[config.mk]
export PLATFORM = ihp-sg13g2
export DESIGN_NAME = conv_mac_engine
export DESIGN_NICKNAME = d
export VERILOG_FILES = /design/src/rtl/conv_pkg.sv /design/src/rtl/conv_sat.sv /design/src/rtl/conv_mac_engine.sv
export SDC_FILE = /design/constraint.sdc
export NUM_CORES = 1
export LEC_CHECK = 0
export BUFFER_PORTS_ARGS = -buffer_cell sg13g2_buf_2
export CELL_PAD_IN_SITES_DETAIL_PLACEMENT = 1
export CELL_PAD_IN_SITES_GLOBAL_PLACEMENT = 2
export CORE_MARGIN = 25
export CORE_UTILIZATION = 40
export DETAILED_ROUTE_END_ITERATION = 10
export PLACE_DENSITY_LB_ADDON = 0.1
export SYNTH_ARGS = -nofsm -noshare
export SYNTH_HDL_FRONTEND = slang
export SYNTH_SLANG_ARGS = --single-unit
[constraint.sdc]
create_clock -name clk -period 9.9 [get_ports clk]
set_input_delay 0 -clock clk [delete_from_list [all_inputs] [get_ports clk]]
set_output_delay 0 -clock clk [all_outputs]
set_load 0.03 [all_outputs]
[src/rtl/conv_pkg.sv]
// Shared widths for the convolution MAC engine.
package conv_pkg;
    localparam int PIX_W  = 8;
    localparam int COEF_W = 8;
    localparam int PROD_W = 17;
    localparam int ACC_W  = 24;
    localparam int ADDR_W = 16;
    localparam int OUT_W  = 8;
endpackage

[src/rtl/conv_sat.sv]
// Final shift and saturation of a window sum.
// CONV_RELU_EN selects unsigned [0,255] clamping; otherwise signed [-128,127].
module conv_sat
    import conv_pkg::*;
#(
    parameter int SHIFT = 0
) (
    input  logic signed [ACC_W-1:0] sum,
    output logic [OUT_W-1:0]        value,
    output logic                    sat
);
    logic signed [ACC_W-1:0] shifted;

    assign shifted = sum >>> SHIFT;

`ifdef CONV_RELU_EN
    localparam logic signed [ACC_W-1:0] HI = ACC_W'(255);
    localparam logic signed [ACC_W-1:0] LO = ACC_W'(0);

    always_comb begin
        value = shifted[OUT_W-1:0];
        sat   = 1'b0;
        if (shifted < LO) begin
            value = '0;
            sat   = 1'b1;
        end else if (shifted > HI) begin
            value = '1;
            sat   = 1'b1;
        end
    end
`else
    localparam logic signed [ACC_W-1:0] HI = ACC_W'(127);
    localparam logic signed [ACC_W-1:0] LO = ACC_W'(-128);

    always_comb begin
        value = shifted[OUT_W-1:0];
        sat   = 1'b0;
        if (shifted < LO) begin
            value = 8'h80;
            sat   = 1'b1;
        end else if (shifted > HI) begin
            value = 8'h7F;
            sat   = 1'b1;
        end
    end
`endif
endmodule

[src/rtl/conv_mac_engine.sv]
// Streaming KER_SIZE x KER_SIZE multiply-accumulate with a one-deep output register.
// Output clamping mode is chosen in conv_sat by CONV_RELU_EN.
module conv_mac_engine
    import conv_pkg::*;
#(
    parameter int KER_SIZE = 3,
    parameter int SHIFT    = 0
) (
    input  logic              clk,
    input  logic              rst,
    input  logic              in_valid,
    output logic              in_ready,
    input  logic [PIX_W-1:0]  pix,
    input  logic [COEF_W-1:0] coef,
    input  logic [ADDR_W-1:0] in_addr,
    output logic              out_valid,
    input  logic              out_ready,
    output logic [OUT_W-1:0]  out_pix,
    output logic [ADDR_W-1:0] out_addr,
    output logic              ovf,
    output logic [15:0]       out_cnt
);
    localparam int TAPS  = KER_SIZE * KER_SIZE;
    localparam int TAP_W = (TAPS > 1) ? $clog2(TAPS) : 1;
    localparam logic [TAP_W-1:0] LAST = TAP_W'(TAPS - 1);

    logic [TAP_W-1:0]         tap;
    logic signed [ACC_W-1:0]  acc;
    logic [ADDR_W-1:0]        win_addr;
    logic signed [PROD_W-1:0] prod;
    logic signed [ACC_W-1:0]  sum;
    logic [OUT_W-1:0]         sat_val;
    logic                     sat_flag;
    logic                     is_last, accept, load, handshake;

    // Pixel is unsigned, so widen with a zero MSB before the signed multiply.
    assign prod      = PROD_W'($signed({1'b0, pix})) * PROD_W'($signed(coef));
    assign sum       = acc + ACC_W'(prod);
    assign is_last   = (tap == LAST);
    assign in_ready  = !rst && !(is_last && out_valid && !out_ready);
    assign accept    = in_valid && in_ready;
    assign load      = accept && is_last;
    assign handshake = out_valid && out_ready;

    conv_sat #(.SHIFT(SHIFT)) u_sat (
        .sum   (sum),
        .value (sat_val),
        .sat   (sat_flag)
    );

    always_ff @(posedge clk) begin
        if (rst) begin
            tap       <= '0;
            acc       <= '0;
            win_addr  <= '0;
            out_valid <= 1'b0;
            out_pix   <= '0;
            out_addr  <= '0;
            ovf       <= 1'b0;
            out_cnt   <= '0;
        end else begin
            if (accept) begin
                if (tap == '0) win_addr <= in_addr;
                if (is_last) begin
                    tap <= '0;
                    acc <= '0;
                end else begin
                    tap <= tap + 1'b1;
                    acc <= sum;
                end
            end
            // A load in the handshake cycle replaces the departing result.
            if (load) begin
                out_pix   <= sat_val;
                out_addr  <= (tap == '0) ? in_addr : win_addr;
                ovf       <= ovf | sat_flag;
                out_valid <= 1'b1;
            end else if (handshake) begin
                out_valid <= 1'b0;
            end
            if (handshake) out_cnt <= out_cnt + 16'd1;
        end
    end
endmodule

==> run metrics, run 1 <==
Worst-path clk slew=30 ps; Ant. Diodes=0; max-fanout violation count=1; Bufs on Longest Clock Path=2; Sw Share=a little under two fifths; Leak=about 1300 nW; worst hold path class=in -> reg; post-route design area=about 18000 µm²; Fin Clk Skew=between 5 and 6 ps; Slew Limit Headroom=75.1%; first-pass GRT wire length=roughly 57000 µm; FF+latch count, synth=86; clock network power share=~21%; vias in the first global route=about 9200; placed cell area=roughly 17000 µm²; total number of vias=between 8000 and 9000; WL per Instance=between 20 and 25 µm; WS Path Type=in -> reg; post_cts resized=0; fin. max-slew vios=0; Die Area=about 62000 µm²; Root Driver=buf_8; most frequent cell after synthesis=nand2_1; dpl hpwl=approximately 29000 µm; synth top area cells=dfrbpq_1 (27%), xnor2_1 (10%), nand2_1 (7.2%); Tapcells=0; Core Box Area=between 30000 and 40000 µm²; Max-Cap Viols=0; failing checks=fanout limit; min cycle time layout=4270 ps; status=complete, but fails checks; P&R area growth vs syn=12.7%; CTS tree=done; PD cells=slightly below 100 nW/µm²; critical path arrival=4450 ps; period utilization=a little over two fifths; post-route ant nets=0; drt initial violations=roughly 450; WL final=approximately 35000 µm; Gate power share=approximately 49%; die width=roughly 250 µm; TritonCTS buffer count=17; synthesized area per cell=around 13 µm²; Slowest cell on crit path=nand4_1; GP Congestion=roughly 0.5; Cell Count Post-Placement=around 1400; cell count after synthesis=1240; H-tree Lvls=4; Worst-Margin Slew=approximately 620 ps; dominant synthesized flop cell=dfrbpq_1; Crit path top cell by count=a221oi_1; sequential-to-total area share from yosys stat=26.6%; critical path required time=slightly above 10000 ps; Multi-input gate area=around 10000 µm²; Clock Latency Late Sink=roughly 290 ps; Cell Int Power=1.09 mW; Yosys cell types=37; worst-path cell chain=buf_2 > buf_1 > and4_1 > xnor2_1 > nand2b_1 > o21ai_1 > nor4_1 > nor2_1 > a22oi_1 > and2_1 > nor2_1 > mux2_1 > a221oi_1 > nand4_1 > and2_1 > a221oi_1 > xor2_1 > nor4_1 > nand4_1 > a221oi_1 > or3_1; Post-CTS Setup Inserts=0; sequential power share=between 30% and 40%; register area=approximately 4200 µm²; # fillers=approximately 2900; cell taking the most area after synthesis=dfrbpq_1; type of origin of the critical path=primary input; pin count of the biggest net entering global routing=17; RSZ-0062 raised after global routing=false; Hold Vio Cnt, Final=0; Buffers on Ports=a little under 80; critical path's largest stage delay=between 400 and 500 ps; P_sw=0.659 mW; io pins=between 70 and 80; Yosys warnings=1; Initial Util=40.7%; Max VDD drop=1.80 mV; Nets=about 1500; CP Capture Type=register; antenna violations before repair=0; Avg Vias per Cell=about 6.0; clk sinks=between 80 and 90; final-report setup violation count=0; Synth top cells by count=nand2_1 (158), xnor2_1 (112), nor2_1 (109); All-Layer GR Usage=around 7.5%; CP max FO=8; Synth top area share=roughly a quarter; achievable clock frequency=234 MHz; share of cells above drive strength 1=7.45%; Final TNS setup=0 ps; Final Non-Filler Cells=1422; Netlist Area Pre-Place=15900 µm²; height of the die=roughly 250 µm; DRC Markers=0; Row Count=52; First-pass DRT Iterations=4; GRT Residual Overflow=0
area by class of cell:
cell class	instances	area share, %
multi-input combinational	1011	58.5
timing repair buffer	172	8.69
tie	86	3.49
sequential	86	23.6
clock buffer	17	4.19
clock inverter	10	0.304
inverter	40	1.22
stage by stage:
| step | hold slack, ps | utilization (%) | worst slack (ps) | power (mW) |
|---|---|---|---|---|
| 6_report | 14.8 | 45.9 | 5630 | 1.75 |
| 5_1_grt | 2.24 | 45.9 | 5200 | 1.88 |
| 4_1_cts | 7.61 | 45.9 | 5670 | 1.76 |
| 3_5_place_dp | 194 | 43.1 | 5380 | 1.38 |
| 3_3_place_gp | 192 | 43.1 | 5440 | 1.37 |
| 2_1_floorplan | 114 | - | 6680 | 1.23 |
worst paths after layout:
check                    from     endpoint  slack (ps)  depth (start not counted)
setup / recovery      coef[4]   out_pix[0]        5630                         21
hold / removal            rst  win_addr[0]          10                          3
setup reg to reg      acc[11]   out_pix[0]        5700                         19
hold reg to reg   win_addr[5]  out_addr[5]         280                          2
cell usage in the layout, fill, tap and decap left out, types with 35 or more instances in the layout:
cell type  instances
nand2_1          158
xnor2_1          112
nor2_1           109
o21ai_1          103
dfrbpq_1          86
tiehi             86
buf_2             78
buf_1             76
a21oi_1           69
a22oi_1           53
xor2_1            51
inv_1             50
nand3_1           38
and2_1            35
power groups by stage:
stage | clock [mW] | sequential, mW | combinational [mW]
after CTS | 0.368 | 0.531 | 0.858
final | 0.361 | 0.531 | 0.857
after global routing | 0.382 | 0.534 | 0.963
after detailed placement | 0 | 0.535 | 0.849
after floorplan | 0 | 0.518 | 0.713
after global placement | 0 | 0.535 | 0.835
kinds of logic after synthesis:
logic type                share of synthesized area, %
DFF                                               26.6
muxes                                             3.66
xor gates and xnor gates                          14.9
buffers and inverters                             7.42
other                                           0.0458
AOI/OAI and AO/OA                                 16.9
and+or+nand+nor                                   30.5
state kept, by name, indices dropped and copies added, names as in the netlist:
name       cells
acc           24
out_addr      16
out_cnt       16
win_addr      16
out_pix        8
tap            4
out_valid      1
ovf            1
worst max-delay path, delay by kind of cell:
family,cells,cell delay [ps]
buffers and inverters,2,330
AOI/OAI and AO/OA,5,1140
xor gates and xnor gates,2,340
and+or+nand+nor,11,2500
muxes,1,130
timing repair:
action	CTS	global route
hold endpoints to repair	22	0
hold buffers	18	0
setup endpoints to repair	0	0
metal layers:
| metal | GRT usage, % | wire length [µm] |
|---|---|---|
| Metal5 | 0 | 0 |
| Metal4 | 0.0350 | 274 |
| Metal3 | 12.6 | 16000 |
| Metal2 | 17.9 | 18800 |
No activity file was read; power rests on OpenSTA's default activity.
==> run 2, diff against run 1 <==
ABC_AREA = 1   (was not set)
CORE_UTILIZATION = 34   (was 40)
clock period = 3.82 ns   (was 9.9 ns; I/O delays follow)
==> run 2 against run 1 <==
The run still ends with fanout limit unresolved. Clock skew is 13 ps higher. Die area about the same. Register-to-register slack worse by 5300 ps. Final cell count shrank 6.1%. Non-clock buffer count down 31. Count of clock-buffer cells in the layout did not move. Clock power rose to 2.6 times the previous value. Setup slack worse by 5200 ps. First-iteration DRC count decreased by 48%. Global-route usage shrank 1.2 points. Largest cell class unchanged. Highest routed layer unchanged.
==> run metrics, run 2 <==
status=complete, but fails checks; failing checks=fanout limit; first-pass GRT wire length=approximately 46000 µm; CP Capture Type=register; GP Congestion=0.492; R2R cell count=36; synth top area cells=dfrbpq_1 (31%), nand2_1 (14%), xnor2_1 (8.5%); achievable clock frequency=294 MHz; Yosys cell types=28; hold depth=5; Core Box Area=between 30000 and 40000 µm²; vias in the first global route=roughly 7500; WL per Instance=roughly 21 µm; sequential-to-total area share from yosys stat=between 30% and 40%; worst path bufs/invs=1; DR WL Metal3=12600 µm; TritonCTS buffer count=17; synthesized area per cell=12.0 µm²; Row Count=52; P&R area growth vs syn=16.2%; Yosys warnings=1; drt initial violations=about 230; r2r setup slk=~420 ps; reg2reg end=out_pix[3]; Fin Clk Skew=18.5 ps; WS Path Type=reg -> reg; pin count of the biggest net entering global routing=17; Critical R2R Launch=acc[5]; post-route ant nets=0; Power, Total=3.81 mW; Worst-path clk slew=about 30 ps; cell count after synthesis=~1100; Slowest cell on crit path=dfrbpq_1; Worst-Margin Slew=between 300 and 400 ps; PD cells=243 nW/µm²; critical path required time=4020 ps; Slew Limit Headroom=approximately 87%; Die Area=between 60000 and 70000 µm²; Clock Latency Late Sink=approximately 310 ps; Ant. Diodes=0; min cycle time layout=roughly 3400 ps; dpl hpwl=23700 µm; Final TNS setup=0 ps; Tapcells=0; First-pass DRT Iterations=4; hold endpoint=out_addr[15]; critical path's largest stage delay=~200 ps; Avg Vias per Cell=about 5.2; Root Driver=buf_8; Netlist Area Pre-Place=between 10000 and 15000 µm²; Crit path top cell by count=nand2_1; max reg flops=24; type of origin of the critical path=register; period utilization=89.0%; Bufs on Longest Clock Path=2; height of the die=between 200 and 250 µm; Nets=1363; Hold Vio Cnt, Final=0; All-Layer GR Usage=about 6.2%; total number of vias=approximately 7000; Initial Util=about 35%; most frequent cells in the layout=nand2_1 (267), inv_1 (149), a21oi_1 (99); fin. max-slew vios=0; final-report setup violation count=0; CTS tree=done; dominant synthesized flop cell=dfrbpq_1; commonest non-fill, non-tap cell in the layout=nand2_1; die width=approximately 250 µm; Max-Cap Viols=0; WL Metal2=approximately 16000 µm; CP max FO=7; most frequent cell after synthesis=nand2_1; Buffers on Ports=78; max-fanout violation count=1; Leak=1400 nW; H-tree Lvls=4; critical path arrival=about 3600 ps; hold path start=in_addr[15]; Max VDD drop=7.27 mV; Metal4 WL post-DR=81 µm; # fillers=between 2000 and 3000; clk sinks=86; GRT Residual Overflow=0; worst hold path class=in -> reg; DRC Markers=0; kind of cell adding the most delay to the critical path=simple AND/OR/NAND/NOR gates; share of cells above drive strength 1=approximately an eighth; antenna violations before repair=0; Synth top cells by count=nand2_1 (267), inv_1 (139), a21oi_1 (100); WL final=approximately 28000 µm; FF+latch count, synth=86; Synth top area share=31.2%; most flop-heavy register=acc; cell taking the most area after synthesis=dfrbpq_1; io pins=slightly below 80
run 2: timing repair:
item                       in CTS  in global routing
hold endpoints to repair       28                  0
hold buffers                   19                  0
setup buffers                   0                  6
gates resized for setup         0                  2
setup endpoints to repair       0                  8
run 2: layout make-up:
type,instances,area [µm²],share of cell area (%)
flip-flops and latches,86,4210,26.9
tie cells,86,624,3.98
clock inverters,10,54.4,0.347
repair buffers,141,1340,8.55
multi-input cells,854,7920,50.5
clock buffers,17,749,4.78
inverters,141,782,4.99
run 2: worst max-delay path by stage:
stage,end,cells after the start,slack (ps),startpoint
3_5_place_dp,out_pix[4],33,200,pix[1]
2_1_floorplan,out_pix[0],32,900,coef[0]
5_1_grt,out_pix[4],34,-10,acc[4]
4_1_cts,out_pix[4],35,330,acc[5]
3_3_place_gp,out_pix[3],34,260,pix[1]
6_report,out_pix[3],36,420,acc[5]
run 2: worst reg2reg max path, delay by kind of cell (launching register included):
family	cells	stage delay [ps]
simple gates	29	2110
compound gates	5	680
flops	1	200
xor+xnor	1	160
buf+inv	1	120
run 2: cells by family after synthesis:
| kind of cell | share of synthesized area [%] |
|---|---|
| buf+inv | 10.1 |
| xor+xnor | 12.9 |
| flops | 31.2 |
| compound gates | 11.4 |
| simple gates | 34.3 |
| other cells | 0.0538 |
run 2: where the power goes:
part	switching (mW)	internal (mW)
logic	0.885	0.653
clock network	0.299	0.635
registers	0.0323	1.30
run 2: metal layers:
layer | part of all wire [%] | track usage, % | up-vias
Metal2 | 55 | 15.3 | 2995
Metal4 | 0.29 | 0 | 0
Metal3 | 45 | 10.2 | 10
Metal1 | - | - | 3879
Metal5 | 0 | 0 | -
run 2: stage by stage:
step                instances  setup slack, ps  area, µm²  hold WS [ps]  utilization [%]
floorplan                1209              903      14100           168                -
global placement         1283              264      14500           209             37.2
CTS                      1329              327      15600         0.237             40.0
detailed placement       1283              197      14500           212             37.2
finish                   1335              422      15700          22.1             40.1
global route             1335            -10.2      15700          18.5             40.1
==> run 3, diff against run 2 <==
ABC_AREA = not set   (was 1)
CAP_MARGIN = 10   (was not set)
CORE_UTILIZATION = 35   (was 34)
TNS_END_PERCENT = 5   (was not set)
==> run 3 against run 2 <==
The run still ends with fanout limit unresolved. Setup slack worse by 76 ps. Utilization is 1.7 points higher. Final area is 18% higher. Critical path depth is 14 lower. Clock skew is 13 ps lower. Sequential share of layout area is 4.1 points lower. Worst hold slack better by 240 ps. Sequential cell count stayed put. Routed wire length is 30% higher. Sequential power is 4% higher. Via count is 27% higher. Critical path type unchanged. Largest cell class unchanged. Largest power group unchanged.
==> run metrics, run 3 (synthesis results as in run 1) <==
status=complete, but fails checks; failing checks=fanout limit; CTS tree=done; Worst-Margin Slew=between 500 and 600 ps; GRT Residual Overflow=0; WL per Instance=around 25 µm; Multi-input gate area=10500 µm²; most frequent cells in the layout=nand2_1 (158), buf_1 (135), xnor2_1 (112); io pins=approximately 80; achievable clock frequency=~290 MHz; critical path required time=about 4000 ps; CP Capture Type=register; drt initial violations=roughly 320; final hold slack=between 200 and 300 ps; Nets=about 1500; critical path arrival=about 3700 ps; Die Area=~69000 µm²; dpl hpwl=30000 µm; Final TNS setup=0 ps; hold endpoint=win_addr[8]; share of cells above drive strength 1=under 10%; Row Count=55; vias in the first global route=roughly 9000; Buffers on Ports=78; commonest non-fill, non-tap cell in the layout=nand2_1; Critical R2R Launch=acc[8]; R2R cell count=22; register area=about 4200 µm²; Max VDD drop=between 3 and 4 mV; # fillers=3321; Worst-path clk slew=30 ps; worst hold path class=in -> reg; max-fanout violation count=1; height of the die=around 260 µm; antenna violations before repair=0; clk sinks=86; Bufs on Longest Clock Path=2; Final Non-Filler Cells=between 1000 and 1500; TritonCTS buffer count=17; die width=about 260 µm; total number of vias=just under 9000; All-Layer GR Usage=roughly 7%; most flop-heavy register=acc; Fin Clk Skew=approximately 5.3 ps; Core Box Area=44100 µm²; PD cells=~250 nW/µm²; Cell Int Power=between 2 and 3 mW; Ant. Diodes=0; P_sw=around 1.8 mW; Hold Vio Cnt, Final=0; P&R area growth vs syn=16.4%; Initial Util=between 30 and 40%; pin count of the biggest net entering global routing=17; Slew Limit Headroom=between 70% and 80%; period utilization=between 90% and 100%; WS Path Type=reg -> reg; post-route design area=18500 µm²; first-pass GRT wire length=between 50000 and 60000 µm; post-route ant nets=0; sequential power share=between 20 and 30%; Gate power share=between 50% and 60%; final-report setup violation count=0; reg2reg end=out_pix[0]; Max-Cap Viols=0; Sw Share=~38%; placed cell area=17100 µm²; hold depth=3; Avg Vias per Cell=5.86; hold path start=in_addr[8]; GP Congestion=slightly above 0.5; CP max FO=8; DRC Markers=0; Clock Latency Late Sink=roughly 300 ps; crit path launch=acc[8]; WL final=36700 µm; max reg flops=24; clock network power share=19.9%; First-pass DRT Iterations=4; Leak=around 1500 nW; r2r setup slk=around 350 ps; type of origin of the critical path=register; Tapcells=0; H-tree Lvls=4; post-layout util=a little over two fifths; Root Driver=buf_8; fin. max-slew vios=0; min cycle time layout=~3500 ps; Cell Count Post-Placement=1425
-- run 3: cell count changes in the layout (fill, tap and decap cells not counted), sizes merged, moves of 15 or more --
cell / previous run / this run
a21o: 7 / 22
a21oi: 102 / 70
a221oi: 0 / 17
a22oi: 3 / 53
and2: 12 / 35
buf: 139 / 240
inv: 151 / 50
mux2: 0 / 32
nand2: 314 / 163
nand4: 2 / 32
nor4: 0 / 16
o21ai: 53 / 103
or2: 1 / 20
xnor2: 79 / 112
-- run 3: cell type report --
type | count | area share [%]
timing repair buffer | 242 | 11.4
clock inverter | 10 | 0.295
tie | 86 | 3.38
sequential | 86 | 22.8
clock buffer | 17 | 4.06
multi-input combinational | 1011 | 56.9
inverter | 40 | 1.18
-- run 3: power groups by stage --
stage               registers (mW)  logic, mW  clock network [mW]
floorplan                     1.34       1.85                   0
global placement              1.39       2.25                   0
detailed placement            1.39       2.27                   0
CTS                           1.38       2.30               0.959
global route                  1.38       2.68               0.996
finish                        1.38       2.39               0.934
-- run 3: metal layers --
| layer | up-vias | wire length [µm] | global-route usage, % |
|---|---|---|---|
| Metal4 | 3 | 405 | 0 |
| Metal3 | 54 | 16200 | 11.4 |
| Metal1 | 4714 | - | - |
| Metal2 | 3969 | 20100 | 17.1 |
| Metal5 | - | 2 | 0 |
-- run 3: worst max-delay path by stage --
stage | depth (start not counted) | end | slack (ps)
final | 22 | out_pix[0] | 350
after global routing | 22 | out_pix[0] | -40
after CTS | 21 | out_pix[0] | 80
after detailed placement | 24 | out_pix[0] | -110
after global placement | 26 | out_pix[0] | 2
after floorplan | 23 | out_pix[0] | 600
-- run 3: timing repair --
action	4_1_cts	5_1_grt
setup buffers	0	21
hold buffers	19	0
endpoints found under the setup margin	0	8
gates resized for setup	0	11
endpoints found under the hold margin	23	0
-- run 3: worst max-delay path, stage by stage (launching register included) --
cell      delay [ps]
dfrbpq_1         200
nand3_1          120
xor2_1           150
xor2_1           120
a21oi_1          110
a22oi_1          100
xnor2_1          170
xor2_1           160
xnor2_1          140
buf_1            150
mux2_1           180
a22oi_1          150
a21o_2           140
nand4_1          120
buf_2            130
and2_1            90
a221oi_1         240
xor2_1           140
nor4_1           180
nand4_1          160
buf_4            140
a221oi_1         150
or3_1            100
-- run 3: metrics by stage --
stage	worst slack (ps)	total power, mW
floorplan	599	3.19
global placement	2.42	3.64
detailed placement	-111	3.66
CTS	75.7	4.63
global route	-39.3	5.06
finish	346	4.70
